The PDK used here is IHP SG13G2 with a modified .lib file: the timing, capacitance and power values were changed, while the .lef, .gds and wire RC files are unchanged. All results below are for the modified .lib, and differ from what the original PDK gives.

<file path="src/rtl/instr_pkg.sv">
// Shared instruction types for the front end: the raw word, its field positions,
// the base RV64I major opcodes and the packed set of decoded register/function fields.
package instr_pkg;

  typedef logic [31:0] instr_t;

  localparam int OPC_LSB = 0;
  localparam int OPC_MSB = 6;
  localparam int RD_LSB  = 7;
  localparam int RD_MSB  = 11;
  localparam int F3_LSB  = 12;
  localparam int F3_MSB  = 14;
  localparam int RS1_LSB = 15;
  localparam int RS1_MSB = 19;
  localparam int RS2_LSB = 20;
  localparam int RS2_MSB = 24;
  localparam int F7_LSB  = 25;
  localparam int F7_MSB  = 31;

  typedef enum logic [6:0] {
    OP_LOAD   = 7'h03,
    OP_IMM    = 7'h13,
    OP_AUIPC  = 7'h17,
    OP_IMM_32 = 7'h1B,
    OP_STORE  = 7'h23,
    OP        = 7'h33,
    OP_LUI    = 7'h37,
    OP_32     = 7'h3B,
    OP_BRANCH = 7'h63,
    OP_JALR   = 7'h67,
    OP_JAL    = 7'h6F,
    OP_SYSTEM = 7'h73
  } opcode_e;

  typedef struct packed {
    logic [6:0] funct7;
    logic [4:0] rs2;
    logic [4:0] rs1;
    logic [2:0] funct3;
    logic [4:0] rd;
    logic [6:0] opcode;
  } instr_fields_t;

endpackage

</file>
<file path="src/rtl/instr_field_decode.sv">
// Purely combinational split of a 32-bit RISC-V word into its fixed-position fields.
// Kept separate so the later decoder stage can reuse it unchanged.
module instr_field_decode
  import instr_pkg::*;
(
  input  instr_t        instr,
  output instr_fields_t fields
);

  always_comb begin
    fields        = '0;
    fields.opcode = instr[OPC_MSB:OPC_LSB];
    fields.rd     = instr[RD_MSB:RD_LSB];
    fields.funct3 = instr[F3_MSB:F3_LSB];
    fields.rs1    = instr[RS1_MSB:RS1_LSB];
    fields.rs2    = instr[RS2_MSB:RS2_LSB];
    fields.funct7 = instr[F7_MSB:F7_LSB];
  end

endmodule

</file>
<file path="src/rtl/instr_queue_64.sv">
// Instruction FIFO between fetch and decode/control: valid/ready on both sides,
// synchronous flush for redirects, head entry exposed with its decoded fields.
module instr_queue_64
  import instr_pkg::*;
#(
  parameter int INSTR_W = 32,
  parameter int PC_W    = 64,
  parameter int DEPTH   = 4
) (
  input  logic                       clk,
  input  logic                       reset,
  input  logic                       flush,
  input  logic                       in_valid,
  output logic                       in_ready,
  input  logic [INSTR_W-1:0]         in_instr,
  input  logic [PC_W-1:0]            in_pc,
  output logic                       out_valid,
  input  logic                       out_ready,
  output logic [INSTR_W-1:0]         out_instr,
  output logic [PC_W-1:0]            out_pc,
  output logic [6:0]                 out_opcode,
  output logic [4:0]                 out_rd,
  output logic [2:0]                 out_funct3,
  output logic [4:0]                 out_rs1,
  output logic [4:0]                 out_rs2,
  output logic [6:0]                 out_funct7,
  output logic [$clog2(DEPTH+1)-1:0] count
);

  localparam int PTR_W = $clog2(DEPTH);
  localparam int CNT_W = $clog2(DEPTH+1);

  logic [INSTR_W-1:0] mem_instr [DEPTH];
  logic [PC_W-1:0]    mem_pc    [DEPTH];
  logic [PTR_W-1:0]   rd_ptr;
  logic [PTR_W-1:0]   wr_ptr;
  logic               full;
  logic               empty;
  logic               push;
  logic               pop;
  instr_fields_t      head_fields;

  assign full  = (count == CNT_W'(DEPTH));
  assign empty = (count == '0);

  // A full queue refuses pushes even when the head leaves in the same cycle.
  assign push = in_valid && !full;
  assign pop  = out_ready && !empty;

  assign in_ready  = !full;
  assign out_valid = !empty;

  always_ff @(posedge clk or negedge reset) begin
    if (!reset) begin
      rd_ptr <= '0;
      wr_ptr <= '0;
      count  <= '0;
    end else if (flush) begin
      rd_ptr <= '0;
      wr_ptr <= '0;
      count  <= '0;
    end else begin
      if (push) begin
        wr_ptr <= wr_ptr + PTR_W'(1);
      end
      if (pop) begin
        rd_ptr <= rd_ptr + PTR_W'(1);
      end
      if (push && !pop) begin
        count <= count + CNT_W'(1);
      end else if (pop && !push) begin
        count <= count - CNT_W'(1);
      end
    end
  end

  // Flush leaves storage alone; stale entries stay hidden behind out_valid.
  always_ff @(posedge clk or negedge reset) begin
    if (!reset) begin
      for (int i = 0; i < DEPTH; i++) begin
        mem_instr[i] <= '0;
        mem_pc[i]    <= '0;
      end
    end else if (push && !flush) begin
      mem_instr[wr_ptr] <= in_instr;
      mem_pc[wr_ptr]    <= in_pc;
    end
  end

  always_comb begin
    out_instr = '0;
    out_pc    = '0;
    if (out_valid) begin
      out_instr = mem_instr[rd_ptr];
      out_pc    = mem_pc[rd_ptr];
    end
  end

  instr_field_decode u_decode (
    .instr  (instr_t'(out_instr)),
    .fields (head_fields)
  );

  assign out_opcode = head_fields.opcode;
  assign out_rd     = head_fields.rd;
  assign out_funct3 = head_fields.funct3;
  assign out_rs1    = head_fields.rs1;
  assign out_rs2    = head_fields.rs2;
  assign out_funct7 = head_fields.funct7;

  // Handshake flags must always agree with the occupancy count.
  a_full_iff_not_ready : assert property (
    @(posedge clk) disable iff (!reset) (count == CNT_W'(DEPTH)) == !in_ready);

  a_empty_iff_not_valid : assert property (
    @(posedge clk) disable iff (!reset) (count == '0) == !out_valid);

  a_head_hold : assert property (
    @(posedge clk) disable iff (!reset)
    (out_valid && !out_ready && !flush) |=> ($stable(out_instr) && $stable(out_pc)));

endmodule

</file>
<file path="config.mk">
export PLATFORM = ihp-sg13g2
export DESIGN_NAME = instr_queue_64
export DESIGN_NICKNAME = d
export VERILOG_FILES = /design/src/rtl/instr_pkg.sv /design/src/rtl/instr_field_decode.sv /design/src/rtl/instr_queue_64.sv
export SDC_FILE = /design/constraint.sdc
export NUM_CORES = 1
export LEC_CHECK = 0
export BUFFER_PORTS_ARGS = -buffer_cell sg13g2_buf_2
export CORE_ASPECT_RATIO = 1.4
export CORE_MARGIN = 20
export CORE_UTILIZATION = 53
export CTS_BUF_LIST = sg13g2_buf_4
export DETAILED_ROUTE_END_ITERATION = 7
export LIB_FILES = /design/modified/sg13g2_stdcell_typ_1p20V_25C.lib
export PLACE_DENSITY = 0.89
export SYNTH_ARGS = -nofsm -noshare
export SYNTH_HDL_FRONTEND = slang
export SYNTH_SLANG_ARGS = --single-unit
</file>
<file path="constraint.sdc">
create_clock -name clk -period 0.8 [get_ports clk]
set_input_delay 0.12 -clock clk [delete_from_list [all_inputs] [get_ports clk]]
set_output_delay 0.12 -clock clk [all_outputs]
set_load 0.01 [all_outputs]
</file>
<file path="ihp-sg13g2_excerpts/config.mk">
# Some lines of ihp-sg13g2/config.mk
# A value set with ?= is a default, which the design's own settings replace.
export DONT_USE_CELLS += \
sg13g2_lgcp_1 \
sg13g2_sighold \
sg13g2_slgcp_1 \
sg13g2_dfrbp_2
export IO_PLACER_V ?= Metal2
export IO_PLACER_H ?= Metal3
export MIN_ROUTING_LAYER    ?= Metal2
export MAX_ROUTING_LAYER    ?= Metal5
</file>
<file path="ihp-sg13g2_excerpts/tech.lef">
# Some lines of ihp-sg13g2/lef/sg13g2_tech.lef
LAYER Metal1
  TYPE ROUTING ;
  DIRECTION HORIZONTAL ;
  PITCH 0.42 ;
  WIDTH 0.16 ;
END Metal1
LAYER Metal2
  TYPE ROUTING ;
  DIRECTION VERTICAL ;
  PITCH 0.48 ;
  WIDTH 0.20 ;
END Metal2
LAYER Metal3
  TYPE ROUTING ;
  DIRECTION HORIZONTAL ;
  PITCH 0.42 ;
  WIDTH 0.20 ;
END Metal3
LAYER Metal4
  TYPE ROUTING ;
  DIRECTION VERTICAL ;
  PITCH 0.48 ;
  WIDTH 0.20 ;
END Metal4
LAYER Metal5
  TYPE ROUTING ;
  DIRECTION HORIZONTAL ;
  PITCH 0.42 ;
  WIDTH 0.20 ;
END Metal5
# Some lines of ihp-sg13g2/lef/sg13g2_stdcell.lef
SITE CoreSite
  CLASS CORE ;
  SIZE 0.48 BY 3.78 ;
END CoreSite
</file>
<file path="ihp-sg13g2_excerpts/setRC.tcl">
# Some lines of ihp-sg13g2/setRC.tcl
# Resistance in kohm and capacitance in pF, per um of wire. Final timing uses extracted values instead.
set_layer_rc -layer Metal2 -resistance 2.53519E-03 -capacitance 1.69121E-04
set_layer_rc -layer Metal3 -resistance 1.54329E-03 -capacitance 1.82832E-04
set_layer_rc -layer Metal4 -resistance 6.31424E-04 -capacitance 1.66454E-04
set_layer_rc -layer Metal5 -resistance 6.84051E-04 -capacitance 8.57431E-05
set_wire_rc -signal -resistance 2.07259E-03 -capacitance 1.73072E-04
set_wire_rc -clock -resistance 2.48603E-03 -capacitance 1.44812E-04
</file>
<file path="ihp-sg13g2_excerpts/modified/cells.lib">
/* modified .lib (not the original values) */
/* Excerpt of the modified library that the flow read. It holds, for a selection of cell families,
   the type with the most instances after synthesis of the first run. It also covers part of the
   worst setup path after layout of the first run. Delay tables are given for some arcs of that
   path, cut to the rows and columns near its slews and loads. Of an arc's conditions, only those
   that set its delay on the path are kept. Further tables are examples, with their first few index
   points only. Everything else is left out. */
/* /design/modified/sg13g2_stdcell_typ_1p20V_25C.lib (modified) */
library (sg13g2_stdcell_typ_1p20V_25C) {
  delay_model : table_lookup;
  capacitive_load_unit (1,pf);
  leakage_power_unit : "1pW";
  time_unit : "1ns";
  voltage_unit : "1V";
  nom_voltage : 1.2;
  power_lut_template (POWER_7x7ds1) {
    variable_1 : input_transition_time;
    variable_2 : total_output_net_capacitance;
  }
  lu_table_template (TIMING_DELAY_7x7ds1) {
    variable_1 : input_net_transition;
    variable_2 : total_output_net_capacitance;
  }
  power_lut_template (passive_POWER_7x1ds1) {
    variable_1 : input_transition_time;
  }
  cell (sg13g2_a21oi_1) {
    area : 9.072;
    cell_leakage_power : 103.029;
    pin (Y) {
      direction : "output";
      function : "!((A1*A2)+B1)";
      timing () {
        related_pin : "A1";
        timing_sense : negative_unate;
        timing_type : combinational;
        cell_rise (TIMING_DELAY_7x7ds1) {
          index_1 ("0.0186, 0.0966");
          index_2 ("0.001, 0.0234");
          values ( \
            "0.0309607, 0.117944", \
            "0.0479475, 0.139367" \
          );
        }
      }
    }
    pin (A1) {
      direction : "input";
      capacitance : 0.00304406;
    }
    pin (A2) {
      direction : "input";
      capacitance : 0.00307998;
    }
    pin (B1) {
      direction : "input";
      capacitance : 0.00290707;
    }
  }
  cell (sg13g2_and2_1) {
    area : 9.072;
    cell_leakage_power : 75.6855;
    pin (X) {
      direction : "output";
      function : "(A*B)";
      internal_power () {
        related_pin : "B";
        rise_power (POWER_7x7ds1) {
          index_1 ("0.0186, 0.0966");
          index_2 ("0.001, 0.0234, 0.039");
          values ( \
            "0.0119194, 0.0125333, 0.0125369", \
            "0.0115434, 0.0120929, 0.0122399" \
          );
        }
      }
    }
    pin (A) {
      direction : "input";
      capacitance : 0.00195777;
    }
    pin (B) {
      direction : "input";
      capacitance : 0.00195281;
    }
  }
  cell (sg13g2_and2_2) {
    area : 10.8864;
    pin (X) {
      direction : "output";
      function : "(A*B)";
      timing () {
        related_pin : "A";
        timing_sense : positive_unate;
        timing_type : combinational;
        cell_fall (TIMING_DELAY_7x7ds1) {
          index_1 ("0.0186, 0.0966");
          index_2 ("0.001, 0.0468");
          values ( \
            "0.0508957, 0.0976711", \
            "0.0787466, 0.126292" \
          );
        }
      }
    }
    pin (A) {
      direction : "input";
      capacitance : 0.00195475;
    }
    pin (B) {
      direction : "input";
      capacitance : 0.00196598;
    }
  }
  cell (sg13g2_buf_1) {
    area : 7.2576;
    cell_leakage_power : 65.087;
    pin (X) {
      direction : "output";
      function : "A";
    }
    pin (A) {
      direction : "input";
      capacitance : 0.00215022;
    }
  }
  cell (sg13g2_buf_2) {
    area : 9.072;
    pin (X) {
      direction : "output";
      function : "A";
      timing () {
        related_pin : "A";
        timing_sense : positive_unate;
        timing_type : combinational;
        cell_fall (TIMING_DELAY_7x7ds1) {
          index_1 ("0.0186, 0.0966");
          index_2 ("0.001, 0.0468");
          values ( \
            "0.0402915, 0.0808949", \
            "0.0642369, 0.105698" \
          );
        }
      }
    }
    pin (A) {
      direction : "input";
      capacitance : 0.0024883;
    }
  }
  cell (sg13g2_dfrbpq_1) {
    area : 48.9888;
    cell_leakage_power : 290.994;
    pin (Q) {
      direction : "output";
      function : "IQ";
    }
    pin (CLK) {
      direction : "input";
      capacitance : 0.00221574;
      internal_power () {
        rise_power (passive_POWER_7x1ds1) {
          index_1 ("0.0186, 0.0966, 0.174");
          values ( \
            "0.0111573, 0.0107671, 0.0107938" \
          );
        }
      }
    }
    pin (D) {
      direction : "input";
      capacitance : 0.0011357;
    }
    pin (RESET_B) {
      direction : "input";
      capacitance : 0.00406933;
    }
    ff (IQ,IQN) {
      clear : "RESET_B'";
      clocked_on : "CLK";
      next_state : "D";
    }
  }
  cell (sg13g2_dfrbpq_2) {
    area : 50.8032;
    pin (Q) {
      direction : "output";
      function : "IQ";
      timing () {
        related_pin : "CLK";
        timing_sense : non_unate;
        timing_type : rising_edge;
        cell_rise (TIMING_DELAY_7x7ds1) {
          index_1 ("0.0186, 0.0966");
          index_2 ("0.001, 0.0468, 0.078, 0.1296");
          values ( \
            "0.095463, 0.13637, 0.161198, 0.202015", \
            "0.116866, 0.157767, 0.182577, 0.223447" \
          );
        }
      }
    }
    pin (CLK) {
      direction : "input";
      capacitance : 0.00222325;
    }
    pin (D) {
      direction : "input";
      capacitance : 0.00113862;
    }
    pin (RESET_B) {
      direction : "input";
      capacitance : 0.00410458;
    }
    ff (IQ,IQN) {
      clear : "RESET_B'";
      clocked_on : "CLK";
      next_state : "D";
    }
  }
  cell (sg13g2_inv_1) {
    area : 5.4432;
    cell_leakage_power : 30.8716;
    pin (Y) {
      direction : "output";
      function : "!(A)";
      timing () {
        related_pin : "A";
        timing_sense : negative_unate;
        timing_type : combinational;
        cell_rise (TIMING_DELAY_7x7ds1) {
          index_1 ("0.0186, 0.0966");
          index_2 ("0.001, 0.0234");
          values ( \
            "0.0115162, 0.0475423", \
            "0.0223067, 0.0713322" \
          );
        }
      }
    }
    pin (A) {
      direction : "input";
      capacitance : 0.00338359;
    }
  }
  cell (sg13g2_mux2_1) {
    area : 18.144;
    cell_leakage_power : 224.168;
    pin (X) {
      direction : "output";
      function : "(!S*A0)+(S*A1)";
      internal_power () {
        related_pin : "S";
        rise_power (POWER_7x7ds1) {
          index_1 ("0.0186, 0.0966, 0.174");
          index_2 ("0.001, 0.0234");
          values ( \
            "0.00816909, 0.00851163", \
            "0.00808689, 0.00841206", \
            "0.00805881, 0.00832026" \
          );
        }
      }
    }
    pin (A0) {
      direction : "input";
      capacitance : 0.00283616;
    }
    pin (A1) {
      direction : "input";
      capacitance : 0.0029423;
    }
    pin (S) {
      direction : "input";
      capacitance : 0.00515132;
    }
  }
  cell (sg13g2_mux4_1) {
    area : 38.1024;
    pin (X) {
      direction : "output";
      function : "(A0*(!S0*!S1))+(A1*(S0*!S1))+(A2*(!S0*S1))+(A3*(S0*S1))";
      timing () {
        related_pin : "S0";
        timing_sense : negative_unate;
        timing_type : combinational;
        when : "(A2 * !A3 * S1)";
        cell_fall (TIMING_DELAY_7x7ds1) {
          index_1 ("0.0186, 0.0966, 0.174");
          index_2 ("0.001, 0.0234, 0.039");
          values ( \
            "0.151971, 0.215108, 0.246484", \
            "0.182854, 0.24588, 0.277341", \
            "0.202554, 0.265512, 0.296631" \
          );
        }
      }
    }
    pin (A0) {
      direction : "input";
      capacitance : 0.00283805;
    }
    pin (A1) {
      direction : "input";
      capacitance : 0.00281493;
    }
    pin (A2) {
      direction : "input";
      capacitance : 0.00283667;
    }
    pin (A3) {
      direction : "input";
      capacitance : 0.00289967;
    }
    pin (S0) {
      direction : "input";
      capacitance : 0.00841376;
    }
    pin (S1) {
      direction : "input";
      capacitance : 0.00511841;
    }
  }
  cell (sg13g2_nand4_1) {
    area : 10.8864;
    cell_leakage_power : 49.4488;
    pin (Y) {
      direction : "output";
      function : "!(A*B*C*D)";
      timing () {
        related_pin : "A";
        timing_sense : negative_unate;
        timing_type : combinational;
        cell_rise (TIMING_DELAY_7x7ds1) {
          index_1 ("0.0186, 0.0966, 0.174");
          index_2 ("0.001, 0.0234, 0.039");
          values ( \
            "0.0239839, 0.0798621, 0.11791", \
            "0.0462223, 0.117918, 0.157115", \
            "0.057263, 0.148266, 0.191835" \
          );
        }
      }
    }
    pin (A) {
      direction : "input";
      capacitance : 0.00264135;
    }
    pin (B) {
      direction : "input";
      capacitance : 0.00276951;
    }
    pin (C) {
      direction : "input";
      capacitance : 0.00278674;
    }
    pin (D) {
      direction : "input";
      capacitance : 0.00275939;
    }
  }
  cell (sg13g2_nor2_1) {
    area : 7.2576;
    cell_leakage_power : 62.1926;
    pin (Y) {
      direction : "output";
      function : "!(A+B)";
      timing () {
        related_pin : "A";
        timing_sense : negative_unate;
        timing_type : combinational;
        cell_rise (TIMING_DELAY_7x7ds1) {
          index_1 ("0.0186, 0.0966, 0.174");
          index_2 ("0.001, 0.0234");
          values ( \
            "0.0272661, 0.112396", \
            "0.0426469, 0.132626", \
            "0.0510042, 0.150277" \
          );
        }
      }
    }
    pin (A) {
      direction : "input";
      capacitance : 0.00246295;
    }
    pin (B) {
      direction : "input";
      capacitance : 0.00236444;
    }
  }
  cell (sg13g2_o21ai_1) {
    area : 9.072;
    cell_leakage_power : 103.845;
    pin (Y) {
      direction : "output";
      function : "!((A1+A2)*B1)";
      timing () {
        related_pin : "A1";
        timing_sense : negative_unate;
        timing_type : combinational;
        cell_rise (TIMING_DELAY_7x7ds1) {
          index_1 ("0.0186, 0.0966");
          index_2 ("0.001, 0.0234");
          values ( \
            "0.0581521, 0.194555", \
            "0.082953, 0.222748" \
          );
        }
      }
    }
    pin (A1) {
      direction : "input";
      capacitance : 0.00313554;
    }
    pin (A2) {
      direction : "input";
      capacitance : 0.00310676;
    }
    pin (B1) {
      direction : "input";
      capacitance : 0.00298496;
    }
  }
  cell (sg13g2_or3_1) {
    area : 12.7008;
    cell_leakage_power : 54.8653;
    pin (X) {
      direction : "output";
      function : "(A+B+C)";
      timing () {
        related_pin : "A";
        timing_sense : positive_unate;
        timing_type : combinational;
        cell_rise (TIMING_DELAY_7x7ds1) {
          index_1 ("0.0186, 0.0966, 0.174");
          index_2 ("0.001, 0.0234");
          values ( \
            "0.035506, 0.0727084", \
            "0.0579931, 0.0954124", \
            "0.0732814, 0.111301" \
          );
        }
      }
    }
    pin (A) {
      direction : "input";
      capacitance : 0.00298336;
    }
    pin (B) {
      direction : "input";
      capacitance : 0.00290677;
    }
    pin (C) {
      direction : "input";
      capacitance : 0.00276354;
    }
  }
  cell (sg13g2_xor2_1) {
    area : 14.5152;
    cell_leakage_power : 144.157;
    pin (X) {
      direction : "output";
      function : "(A^B)";
      timing () {
        related_pin : "A";
        timing_sense : non_unate;
        timing_type : combinational;
        cell_rise (TIMING_DELAY_7x7ds1) {
          index_1 ("0.0186, 0.0966, 0.174");
          index_2 ("0.001, 0.0234, 0.039");
          values ( \
            "0.0481555, 0.156347, 0.230447", \
            "0.0716185, 0.183489, 0.25783", \
            "0.085977, 0.206337, 0.2813" \
          );
        }
      }
    }
    pin (A) {
      direction : "input";
      capacitance : 0.00545801;
    }
    pin (B) {
      direction : "input";
      capacitance : 0.00487883;
    }
  }
}
</file>
Results with the modified .lib:
; Yosys cells after proc, flatten, opt, wreduce, memory -nomap -nowiden
; Cells that the tools add are included.
; W data, S select, Z words.
[totals]
ff_bits = 391
input_bits = 101
output_inout_bits = 133
[op_classes]
addsub = 4
magnitude_cmp = 3
n_eq_ne = 1
mux = 21
n_bitwise = 2
n_reduce_logical = 15
[op_table]
columns = cell, n
row1 = $bwmux W256, 1
row2 = $mux W64, 4
row3 = $bmux W64 S2, 1
row4 = $bwmux W128, 1
row5 = $demux W64 S2, 1
row6 = $mux W32, 4
row7 = $bmux W32 S2, 1
row8 = $demux W32 S2, 1
row9 = $mux W3, 3
row10 = $mux W2, 4
row11 = $ge A3 B3 Y1 const B, 2
row12 = $logic_and A1 B1 Y1, 6
row13 = $not A2 Y3, 2
row14 = $logic_not A1 Y1, 5
row15 = $add A2 B1 Y2 const B, 2
row16 = $reduce_bool A2 Y1, 2
row17 = $add A3 B1 Y3 const B, 1
row18 = $eq A3 B3 Y1 const B, 1
row19 = $logic_not A3 Y1, 1
row20 = $lt A3 B1 Y1 const B, 1
row21 = $reduce_bool A3 Y1, 1
row22 = $sub A3 B1 Y3 const B, 1

; Longest topological paths before layout
; Gate-level depths: netlist of the first run.
[depth]
depth_word = 8
mapped_depth = 8
ltp_nobuf = 4

; Modules after synthesis
; A second synthesis of the first run with hierarchy kept.
[hier_totals]
cells_unflattened = 1128
hier_area_um2 = 32285.4
[by_module_without_submodules]
columns = mod, instances, cells_per_inst, area_each_um2, seq_area_each_um2
row1 = instr_queue_64, 1, 1096, 32053.2, 19154.6
row2 = instr_field_decode, 1, 32, 232.2, 0.0

; Worst setup path before layout of the first run
; OpenSTA, ideal clock, no wires.
[synth_path]
kind = register -> output
startpoint = reg rd_ptr[0]
endpoint = out out_instr[12]
t_arrival_ns = 0.600
path_slack_ns = 0.080
path_stages_with_launch = 6
path_buffers = 3
path_cell_list = dfrbpq_1 > buf_2 > buf_2 > mux4_1 > and2_1 > buf_1
[synth_via]
elab_chain_len = 5
[synth_rtl]
columns = element, line
row1 = "start, declared", instr_queue_64.sv:35  ; logic [PTR_W-1:0] rd_ptr;
row2 = "start signal, assigned", instr_queue_64.sv:67  ; rd_ptr <= rd_ptr + PTR_W'(1);
row3 = $not A2 Y3 (not written as such), instr_queue_64.sv:94  ; out_instr = mem_instr[rd_ptr];
row4 = $bmux W32 S2, instr_queue_64.sv:94
row5 = $mux W32 (not written as such) (2 in a row), instr_queue_64.sv:94
row6 = $mux W32, instr_queue_64.sv:93  ; if (out_valid) begin
row7 = "end, declared", instr_queue_64.sv:19  ; output logic [INSTR_W-1:0] out_instr,
; No other way between the ends. The select of a mux whose other input is x is not followed.

; Worst setup path in the final report of the first run
[layout_path]
startpoint = reg rd_ptr[0]
endpoint = out out_funct7[4]
[layout_via]
elab_chain_len = 5
[layout_rtl]
columns = element, line
row1 = $not A2 Y3 (not written as such), instr_queue_64.sv:94
row2 = $bmux W32 S2, instr_queue_64.sv:94
row3 = $mux W32 (not written as such) (2 in a row), instr_queue_64.sv:94
row4 = $mux W32, instr_queue_64.sv:93
row5 = "end, declared", instr_queue_64.sv:26  ; output logic [6:0] out_funct7,
; No other way between the ends. The select of a mux whose other input is x is not followed.

; Cells and area after synthesis of the first run, for the excerpt's cell types
[synth_cell_usage]
columns = lib_cell, n, area_um2
row1 = dfrbpq_1, 391, 19154.6
row2 = mux2_1, 384, 6967.3
row3 = and2_1, 97, 880.0
row4 = mux4_1, 96, 3657.8
row5 = buf_1, 50, 362.9
row6 = buf_2, 17, 154.2
row7 = nor2_1, 4, 29.0
row8 = inv_1, 4, 21.8
row9 = a21oi_1, 3, 27.2
row10 = xor2_1, 2, 29.0
row11 = or3_1, 2, 25.4
row12 = nand4_1, 2, 21.8
row13 = o21ai_1, 2, 18.1
row14 = other types (18), 69, 1202.9
row15 = all cells, 1123, 32552.2

; Worst setup path after layout of the first run, arc by arc
; Loads are pin plus wire capacitance. Wire resistance can move a delay away from a plain table lookup.
[layout_launch]
kind = register -> output
launch_clk_at_ns = 0.2674
[layout_arcs]
columns = lib_cell, pins, edges, input_wire_delay_ns, input_slew_ns, load_pF, cell_delay_ns
row1 = dfrbpq_2, CLK to Q, rise to rise, 0.0000, 0.0303, 0.0579, 0.1475
row2 = buf_16, A to X, rise to rise, 0.0008, 0.0706, 0.1254, 0.0666
row3 = buf_16, A to X, rise to rise, 0.0062, 0.0322, 0.1110, 0.0548
row4 = mux4_1, S0 to X, rise to fall, 0.0016, 0.0268, 0.0152, 0.1952
row5 = and2_2, A to X, fall to fall, 0.0004, 0.0596, 0.0232, 0.0880
row6 = buf_2, A to X, fall to fall, 0.0007, 0.0367, 0.0147, 0.0580
[layout_capture]
t_arrival_ns = 0.8872
required_time_ns = 0.6800
path_slack_ns = -0.2072

Results with the modified .lib:
==> results of run 1 <==
final timing paths:
path / endpoint / slack, ps / cells after the start
max: out_funct7[4] / -210 / 5
min: rd_ptr[1] / 70 / 4
max reg2reg: mem_pc[16] / 20 / 8
min reg2reg: mem_pc[73] / 200 / 1
max in group asynchronous: mem_instr[11] / 190 / 6
min in group asynchronous: mem_instr[101] / 240 / 2
cell families (layout without fill, tap and decap cells):
group / count (synthesis) / after routing / synth area share, %
compound gates: 8 / 8 / 0.268
xor+xnor: 3 / 3 / 0.134
buf+inv: 117 / 689 / 4.59
flops: 391 / 391 / 58.8
mux: 480 / 480 / 32.6
simple gates: 124 / 124 / 3.53
through the flow:
step                      cell area, um2  power, uW  TNS (ps)  hold slack, ps
after floorplan                    32600      40300         0             175
after global placement             35700      42800     -1010             191
after detailed placement           35700      43300     -2280             192
after CTS                          39400      52200    -24900            25.3
after global routing               39900      54200    -33320            15.7
final                              39900      52500    -19890            66.1
layer usage:
metal   up-vias  GRT usage [%]  wire [um]
Metal2     5638           26.5      37100
Metal1     5627              -          -
Metal4        0          0.223       1580
Metal5        -              0          0
Metal3      207           14.1      25700
cells in the final DEF (no fill, tap or decap), types with 2 or more instances in the layout:
cell type and count:
buf_1 108, nand3_1 2, mux2_1 384, nor4_1 3, inv_1 23, inv_2 4, buf_16 18, buf_4 111
nor2_1 4, mux4_1 96, o21ai_1 2, a21oi_1 3, dfrbpq_2 5, buf_8 61, xor2_1 2, buf_2 266
and2_1 86, nor2_2 2, dfrbpq_1 386, and2_2 11, nand2b_1 2, nand2_1 2, nand4_1 2, dlygate4sd3_1 98
nor2b_1 3
sequential cells by signal, indices dropped and copies added (netlist names):
| register | flops |
|---|---|
| wr_ptr | 2 |
| rd_ptr | 2 |
| mem_instr | 128 |
| count | 3 |
| mem_pc | 256 |
final cells by class:
class                   count  share of cell area [%]
clock inverters            23                   0.332
multi-input cells         615                    29.9
repair buffers            573                    18.5
inverters                   4                  0.0546
clock buffers              89                    3.24
flip-flops and latches    391                    48.0
power by group through the flow:
| stage | logic (uW) | registers, uW | clock network [uW] |
|---|---|---|---|
| 6_report | 8360 | 35800 | 8410 |
| 5_1_grt | 8930 | 36100 | 9180 |
| 4_1_cts | 8080 | 35700 | 8420 |
| 3_5_place_dp | 7400 | 35900 | 0 |
| 3_3_place_gp | 7170 | 35700 | 0 |
| 2_1_floorplan | 5170 | 35100 | 0 |
timing repair:
action	4_1_cts	5_1_grt
endpoints found under the setup margin	129	403
hold buffers	98	0
pin swaps	48	19
setup buffers	12	10
hold endpoints to repair	391	0
resized for setup	56	62
critical path, delay by kind of cell (launching register included):
| kind | cells | cell delay, ps |
|---|---|---|
| multiplexers | 1 | 200 |
| AND/OR/NAND/NOR | 1 | 90 |
| flip-flops | 1 | 150 |
| buffers and inverters | 3 | 180 |
==> results.cfg, run 1 <==
[synthesis]
ys_seq_area_share_pct = 58.8
synth_top_area_share_pct = 58.8
yosysMostFrequentCell = dfrbpq_1
synth.area.top_cells = dfrbpq_1 (59%), mux2_1 (21%), mux4_1 (11%), and2_1 (2.7%), buf_8 (1.3%)
synth_common_cells = dfrbpq_1 (391), mux2_1 (384), and2_1 (97), mux4_1 (96), buf_1 (50)
avgSynthCellArea_um2 = 29.0
synth_cell_type_count = 31
ys_ff_latch = 391
postSynthCellCount = 1123
synth_fp_nets = 1224
synth_top_area_cell = dfrbpq_1
synth_area_um2 = 32600
ys_warn_count = 1
synth_ff_type = dfrbpq_1

[global_route]
antenna_found_initial = 0
grt-ovfl-total = 0
grtUsageTotal_pct = 9.89
grt_pass1_wl_um = 95500
grt_max_degree = 17
grt_pass1_vias = 12400

[worst_setup_path]
crit_type = reg -> out
crit_path_end_kind = output port
critPathLaunch = rd_ptr[0]
critical-path-max-stage-delay_ps = 200
cp.arrival_ps = 890
r2r-start = count[1]
worstPathMaxFanout = 8
crit_chain = buf_16, buf_16, mux4_1, and2_2, buf_2
crit_top_cell = buf_16
worst_setup_path_start_kind = flip-flop
cp.required_ps = 680
crit_slowest_cell = mux4_1

[clocking]
cts_buffers = 76
insertion_delay_ps = 270
cts_root_buf = buf_4
clockBufferDepth = 3
htree_levels = 4
cts_tree = done
clk_pin_slew_ps = 30
clock_sinks = 391

[finish]
multi_input_area_um2 = 11900
diodes = 0
seq_area_um2 = 19200
nFillCells = 2363
finalNonFillerCells = 1695
layout-area-overhead-vs-synth_pct = 22.6
drive_gt1_share_pct = 28.4
final_core_util_pct = 66.4
nets = 1762

[placement]
dp_cells = 1466
dp_worst_setup_slack_ps = -46.5
dp_hpwl_um = 46500
gp_congestion = 0.546
portBuffers = 233

[timing]
fmax_mhz = 993
timing.final.crit_share_pct = 126
report.final.slew_viol_count = 0
finalHoldViolations = 0
finalClockSkew_ps = 8.50
tightest_slew_ps = 142
rsz0062_at_grt = yes
setup_violations = 129
drv_fanout = 1
fin_ws_ps = -207
period_minus_slack_ps = 1010
maxSlewHeadroom_pct = 94.4

[power]
internal_power_uw = 43600
clkPwrFrac_pct = 16.0
netSwitchingFraction_pct = 17.0
p_per_area_nw_per_um2 = 1320
irDropWorstVdd_mv = 18.4
combinationalPowerShare_pct = 15.9
p_leak_uw = 1.02
p_seq_share_pct = 68.1
p_switching_uw = 8930

[status]
violations = fanout limit, setup timing
outcome = finished with violations

[detailed_routing]
viasPerCell = 6.77
drtPass1Iterations = 4
drtIter0Drc = 632
vias = 11500
ant_nets = 0
drc = 0
wl_per_cell_um = 38.0
totalWireLength_um = 64300

[job]
drv_cap = 0

[floorplanning]
row_count = 76
die_h_um = 333
dieArea_um2 = 83100
die_x_um = 249
core_area_um2 = 60100
ioPinCount = 234
start_util_pct = 54.1
taps = 0

[min_path]
hp-start = out_ready
hp-class = in -> reg
Note: power is estimated with default switching activity, not from simulation.
==> run 2, diff against run 1 <==
==> constraint.sdc (replaced) <==
create_clock -name clk -period 0.8 [get_ports clk]
set_input_delay 0.04 -clock clk [delete_from_list [all_inputs] [get_ports clk]]
set_output_delay 0.04 -clock clk [all_outputs]
set_load 0.01 [all_outputs]
Results with the modified .lib:
==> run 2 against run 1 <==
Compared with the run above:
- the run still ends with fanout limit, setup timing unresolved
- cell area rose by 0.31%
- first-iteration DRC count did not move
- utilization rose by 0.21 points
- clock-buffer cell count rose by 2
- largest cell class unchanged
==> results.cfg, run 2 (synthesis gave the netlist of run 1 again) <==
[status]
outcome = finished with violations
violations = fanout limit, setup timing

[timing]
report.final.slew_viol_count = 0
drv_fanout = 1
timing.final.crit_share_pct = 116
rsz0062_at_grt = yes
fin_tns_setup_ps = -11810
setup_violations = 129
finalHoldViolations = 0
fin_ws_ps = -130
finalClockSkew_ps = 11.8
fmax_mhz = 1070
hold-worst-slack_ps = 102
period_minus_slack_ps = 930
maxSlewHeadroom_pct = 93.8
tightest_slew_ps = 157

[clocking]
insertion_delay_ps = 270
clock_sinks = 391
cts_tree = done
cts_buffers = 76
htree_levels = 4
cts_root_buf = buf_4
clockBufferDepth = 3
clk_pin_slew_ps = 30

[placement]
portBuffers = 233
gp_congestion = 0.548
dpl-instance-area_um2 = 35300
dp_hpwl_um = 45700

[job]
drv_cap = 0

[global_route]
grtUsageTotal_pct = 10.1
antenna_found_initial = 0
grt_max_degree = 17
grt-ovfl-total = 0
grt_pass1_wl_um = 97200
grt_pass1_vias = 12400

[finish]
nFillCells = 2314
fin_area_um2 = 40000
final_core_util_pct = 66.6
layout-area-overhead-vs-synth_pct = 23.0
top_regs = mem_pc x256, mem_instr x128, count x3
largest_register_ffs = 256
drive_gt1_share_pct = 28.5
multi_input_area_um2 = 11900
final_cell_mix = dfrbpq_1 (387), mux2_1 (384), buf_2 (271)
diodes = 0
nets = 1758
largest-register = mem_pc
final_common_cell = dfrbpq_1
seq_area_um2 = 19200

[detailed_routing]
metal3_length_um = 26500
viasPerCell = 6.87
wl_per_cell_um = 39.1
drc = 0
wl_metal2_um = 37700
drtPass1Iterations = 5
wl_metal4_um = 2040
totalWireLength_um = 66300
vias = 11600
ant_nets = 0
drtIter0Drc = 632

[worst_setup_path]
crit_slowest_cell = mux4_1
cp.required_ps = 760
crit_chain = buf_16, buf_16, buf_16, mux4_1, and2_2, buf_8
crit_type = reg -> out
critical-path-max-stage-delay_ps = 200
worstPathMaxFanout = 8
cp.arrival_ps = 890
worst_setup_path_start_kind = flip-flop
crit_top_cell = buf_16
crit_path_end_kind = output port

[floorplanning]
die_h_um = 333
start_util_pct = 54.1
ioPinCount = 234
core_area_um2 = 60100
die_x_um = 249
taps = 0
dieArea_um2 = 83100
row_count = 76

[power]
p_leak_uw = 1.03
p_per_area_nw_per_um2 = 1320
irDropWorstVdd_mv = 14.4
power.total_uw = 53000

[min_path]
hp-class = in -> reg
## run 2: timing repair
action                                  4_1_cts  5_1_grt
setup buffers                                13       18
endpoints found under the setup margin      129      370
endpoints found under the hold margin       390        2
gates cloned                                  0        0
resized for setup                            90       68
pin swaps                                    33       46
hold buffers                                 99        1
## run 2: worst max-delay path, delay by kind of cell, from the launching register on
| kind | cells | cell delay, ps |
|---|---|---|
| flops | 1 | 130 |
| buf+inv | 4 | 190 |
| mux | 1 | 200 |
| simple gates | 1 | 90 |
## run 2: where the power goes
part / total [uW] / switching, uW / internal [uW]
combinational: 8540 / 2910 / 5620
clock: 8640 / 4280 / 4360
sequential: 35800 / 2040 / 33800
## run 2: worst paths after layout
kind	start	end	slack, ps	depth (start not counted)
max in group asynchronous	reset	mem_pc[130]	260	5
worst max register to register	count[0]	mem_pc[146]	20	8
worst min register to register	mem_instr[14]	mem_instr[14]	200	1
worst max-delay path	rd_ptr[0]	out_instr[8]	-130	6
worst min-delay path	flush	count[1]	100	3
min in group asynchronous	reset	mem_pc[134]	250	3
## run 2: stage by stage
stage | std cells | setup WS (ps)
2_1_floorplan | 1123 | 102
3_3_place_gp | 1449 | 14.6
3_5_place_dp | 1449 | -15.5
4_1_cts | 1675 | -149
5_1_grt | 1693 | -219
6_report | 1693 | -130
## run 2: layout make-up
class | instances | area share, %
multi-input cells | 615 | 29.8
clock inverters | 23 | 0.313
clock buffers | 91 | 3.30
inverters | 4 | 0.0544
repair buffers | 569 | 18.7
flip-flops and latches | 391 | 47.9
## run 2: layer usage
metal	vias to the layer above	global-route usage, %	share of wire (%)
Metal1	5624	-	-
Metal2	5734	26.8	57
Metal3	271	14.4	40
Metal4	0	0.445	3.1
Metal5	-	0	0
==> run 3, diff against run 2 <==
==> constraint.sdc (replaced) <==
create_clock -name clk -period 0.8 [get_ports clk]
set_input_delay 0.16 -clock clk [delete_from_list [all_inputs] [get_ports clk]]
set_output_delay 0.16 -clock clk [all_outputs]
set_load 0.01 [all_outputs]
Results with the modified .lib:
==> run 3 against run 2 <==
Compared with the run above:
- the flow still finishes with violations (fanout limit, setup timing)
- combinational power is 3.6% lower
- routed wire length shrank 6.9%
- register-to-register slack about the same
- first-iteration DRC count shrank 24%
- global-route usage is 0.70 points lower
- non-clock buffer count decreased by 29
- die area is the same
- sequential power barely moved
- critical path depth grew 1
- clock skew is 2.0 ps higher
- cell area shrank 1.1%
- flip-flop and latch count is the same
==> results.cfg, run 3 (synthesis gave the netlist of run 1 again) <==
[status]
outcome = finished with violations
violations = fanout limit, setup timing

[worst_setup_path]
cp.arrival_ps = 860
r2r-start = count[1]
cp.required_ps = 640
r2r_slack_ps = 10
cp_top_family = buffers and inverters
crit_slowest_cell = mux4_1
crit_chain = buf_16, buf_8, buf_16, buf_8, mux4_1, and2_1, buf_2
worst_setup_path_start_kind = flip-flop
crit_buf_inv = 5
crit_path_end_kind = output port
critical-path-max-stage-delay_ps = 150
crit_type = reg -> out
r2r_cells = 7
worstPathMaxFanout = 6
r2r_end = mem_pc[146]

[timing]
hold-worst-slack_ps = 37.6
fin_tns_setup_ps = -23510
setup_violations = 129
rsz0062_at_grt = yes
tightest_slew_ps = 137
fin_ws_ps = -221
timing.final.crit_share_pct = 128
drv_fanout = 1
finalHoldViolations = 0
maxSlewHeadroom_pct = 94.5
period_minus_slack_ps = 1020
report.final.slew_viol_count = 0
finalClockSkew_ps = 13.8
fmax_mhz = 979

[clocking]
clock_sinks = 391
insertion_delay_ps = 270
clk_pin_slew_ps = 30
cts_buffers = 76
htree_levels = 4
cts_tree = done
cts_root_buf = buf_4
clockBufferDepth = 3

[floorplanning]
die_x_um = 249
core_area_um2 = 60100
taps = 0
die_h_um = 333
ioPinCount = 234
start_util_pct = 54.1
dieArea_um2 = 83100
row_count = 76

[power]
p_per_area_nw_per_um2 = 1330
irDropWorstVdd_mv = 13.9
p_leak_uw = 1.03

[finish]
drive_gt1_share_pct = 30.8
largest_register_ffs = 256
layout-area-overhead-vs-synth_pct = 21.6
nFillCells = 2393
diodes = 0
final_cell_mix = dfrbpq_1 (386), mux2_1 (384), buf_2 (288)
largest-register = mem_pc
top_regs = mem_pc x256, mem_instr x128, count x3
nets = 1729
final_common_cell = dfrbpq_1

[global_route]
grt_max_degree = 17
grt_pass1_vias = 12000
metal2_usage_pct = 24.9
grt_use_metal4_pct = 0
grtUsageTotal_pct = 9.39
grt-ovfl-total = 0
metal3_usage_pct = 13.8
grt_pass1_wl_um = 91200
antenna_found_initial = 0
busiest_layer = Metal2

[detailed_routing]
ant_nets = 0
totalWireLength_um = 61700
viasPerCell = 6.64
wl_per_cell_um = 37.0
drc = 0
vias = 11100
drtIter0Drc = 480
drtPass1Iterations = 4

[min_path]
worstHoldEndpoint = mem_pc[241]
hp-start = in_pc[49]
hp-class = in -> reg
hold_path_depth = 2

[job]
drv_cap = 0

[placement]
portBuffers = 233
gp_congestion = 0.547
dp_hpwl_um = 45700
==> run 3: report_power, final <==
| group | total, uW | switching (uW) | internal [uW] |
|---|---|---|---|
| Clock | 8670 | 4150 | 4520 |
| Sequential | 35700 | 1930 | 33800 |
| Combinational | 8230 | 2760 | 5480 |
==> run 3: timing repair <==
action,CTS,global route
endpoints found under the setup margin,137,241
setup buffers,16,7
gates resized for setup,57,25
pin swaps,56,18
cloned,0,0
endpoints found under the hold margin,0,123
hold buffers,0,59
==> run 3: per-stage QoR <==
step                      util [%]  std cells  cell area, um2  setup slack (ps)  total power (uW)
after floorplan                  -       1123           32600              40.2             40300
after global placement        59.9       1466           36000              4.70             42900
after detailed placement      59.9       1469           36000              -137             43400
after CTS                     63.8       1600           38400              -247             52300
after global routing          65.8       1665           39600              -316             54300
final                         65.8       1665           39600              -221             52600
==> run 3: final cells by class <==
cell class	instances	area, um2	area share [%]
flip-flops and latches	391	19200	48.4
multi-input cells	615	11900	30.1
repair buffers	540	6990	17.7
clock buffers	95	1380	3.48
clock inverters	20	109	0.275
inverters	4	21.8	0.0550
==> run 3: worst max-delay path by stage <==
stage | slack (ps) | startpoint | end | cells past startpoint
6_report | -220 | rd_ptr[0] | out_pc[32] | 7
3_3_place_gp | 5 | in_valid | mem_pc[107] | 8
3_5_place_dp | -140 | in_valid | mem_instr[118] | 8
4_1_cts | -250 | rd_ptr[0] | out_instr[8] | 6
5_1_grt | -320 | rd_ptr[0] | out_instr[8] | 6
2_1_floorplan | 40 | rd_ptr[0] | out_instr[12] | 5
==> run 3: metal layers <==
metal	wire [um]	up-vias	share of wire, %
Metal5	0	-	0
Metal4	628	0	1.0
Metal3	25300	122	41
Metal2	35700	5378	58
Metal1	-	5552	-
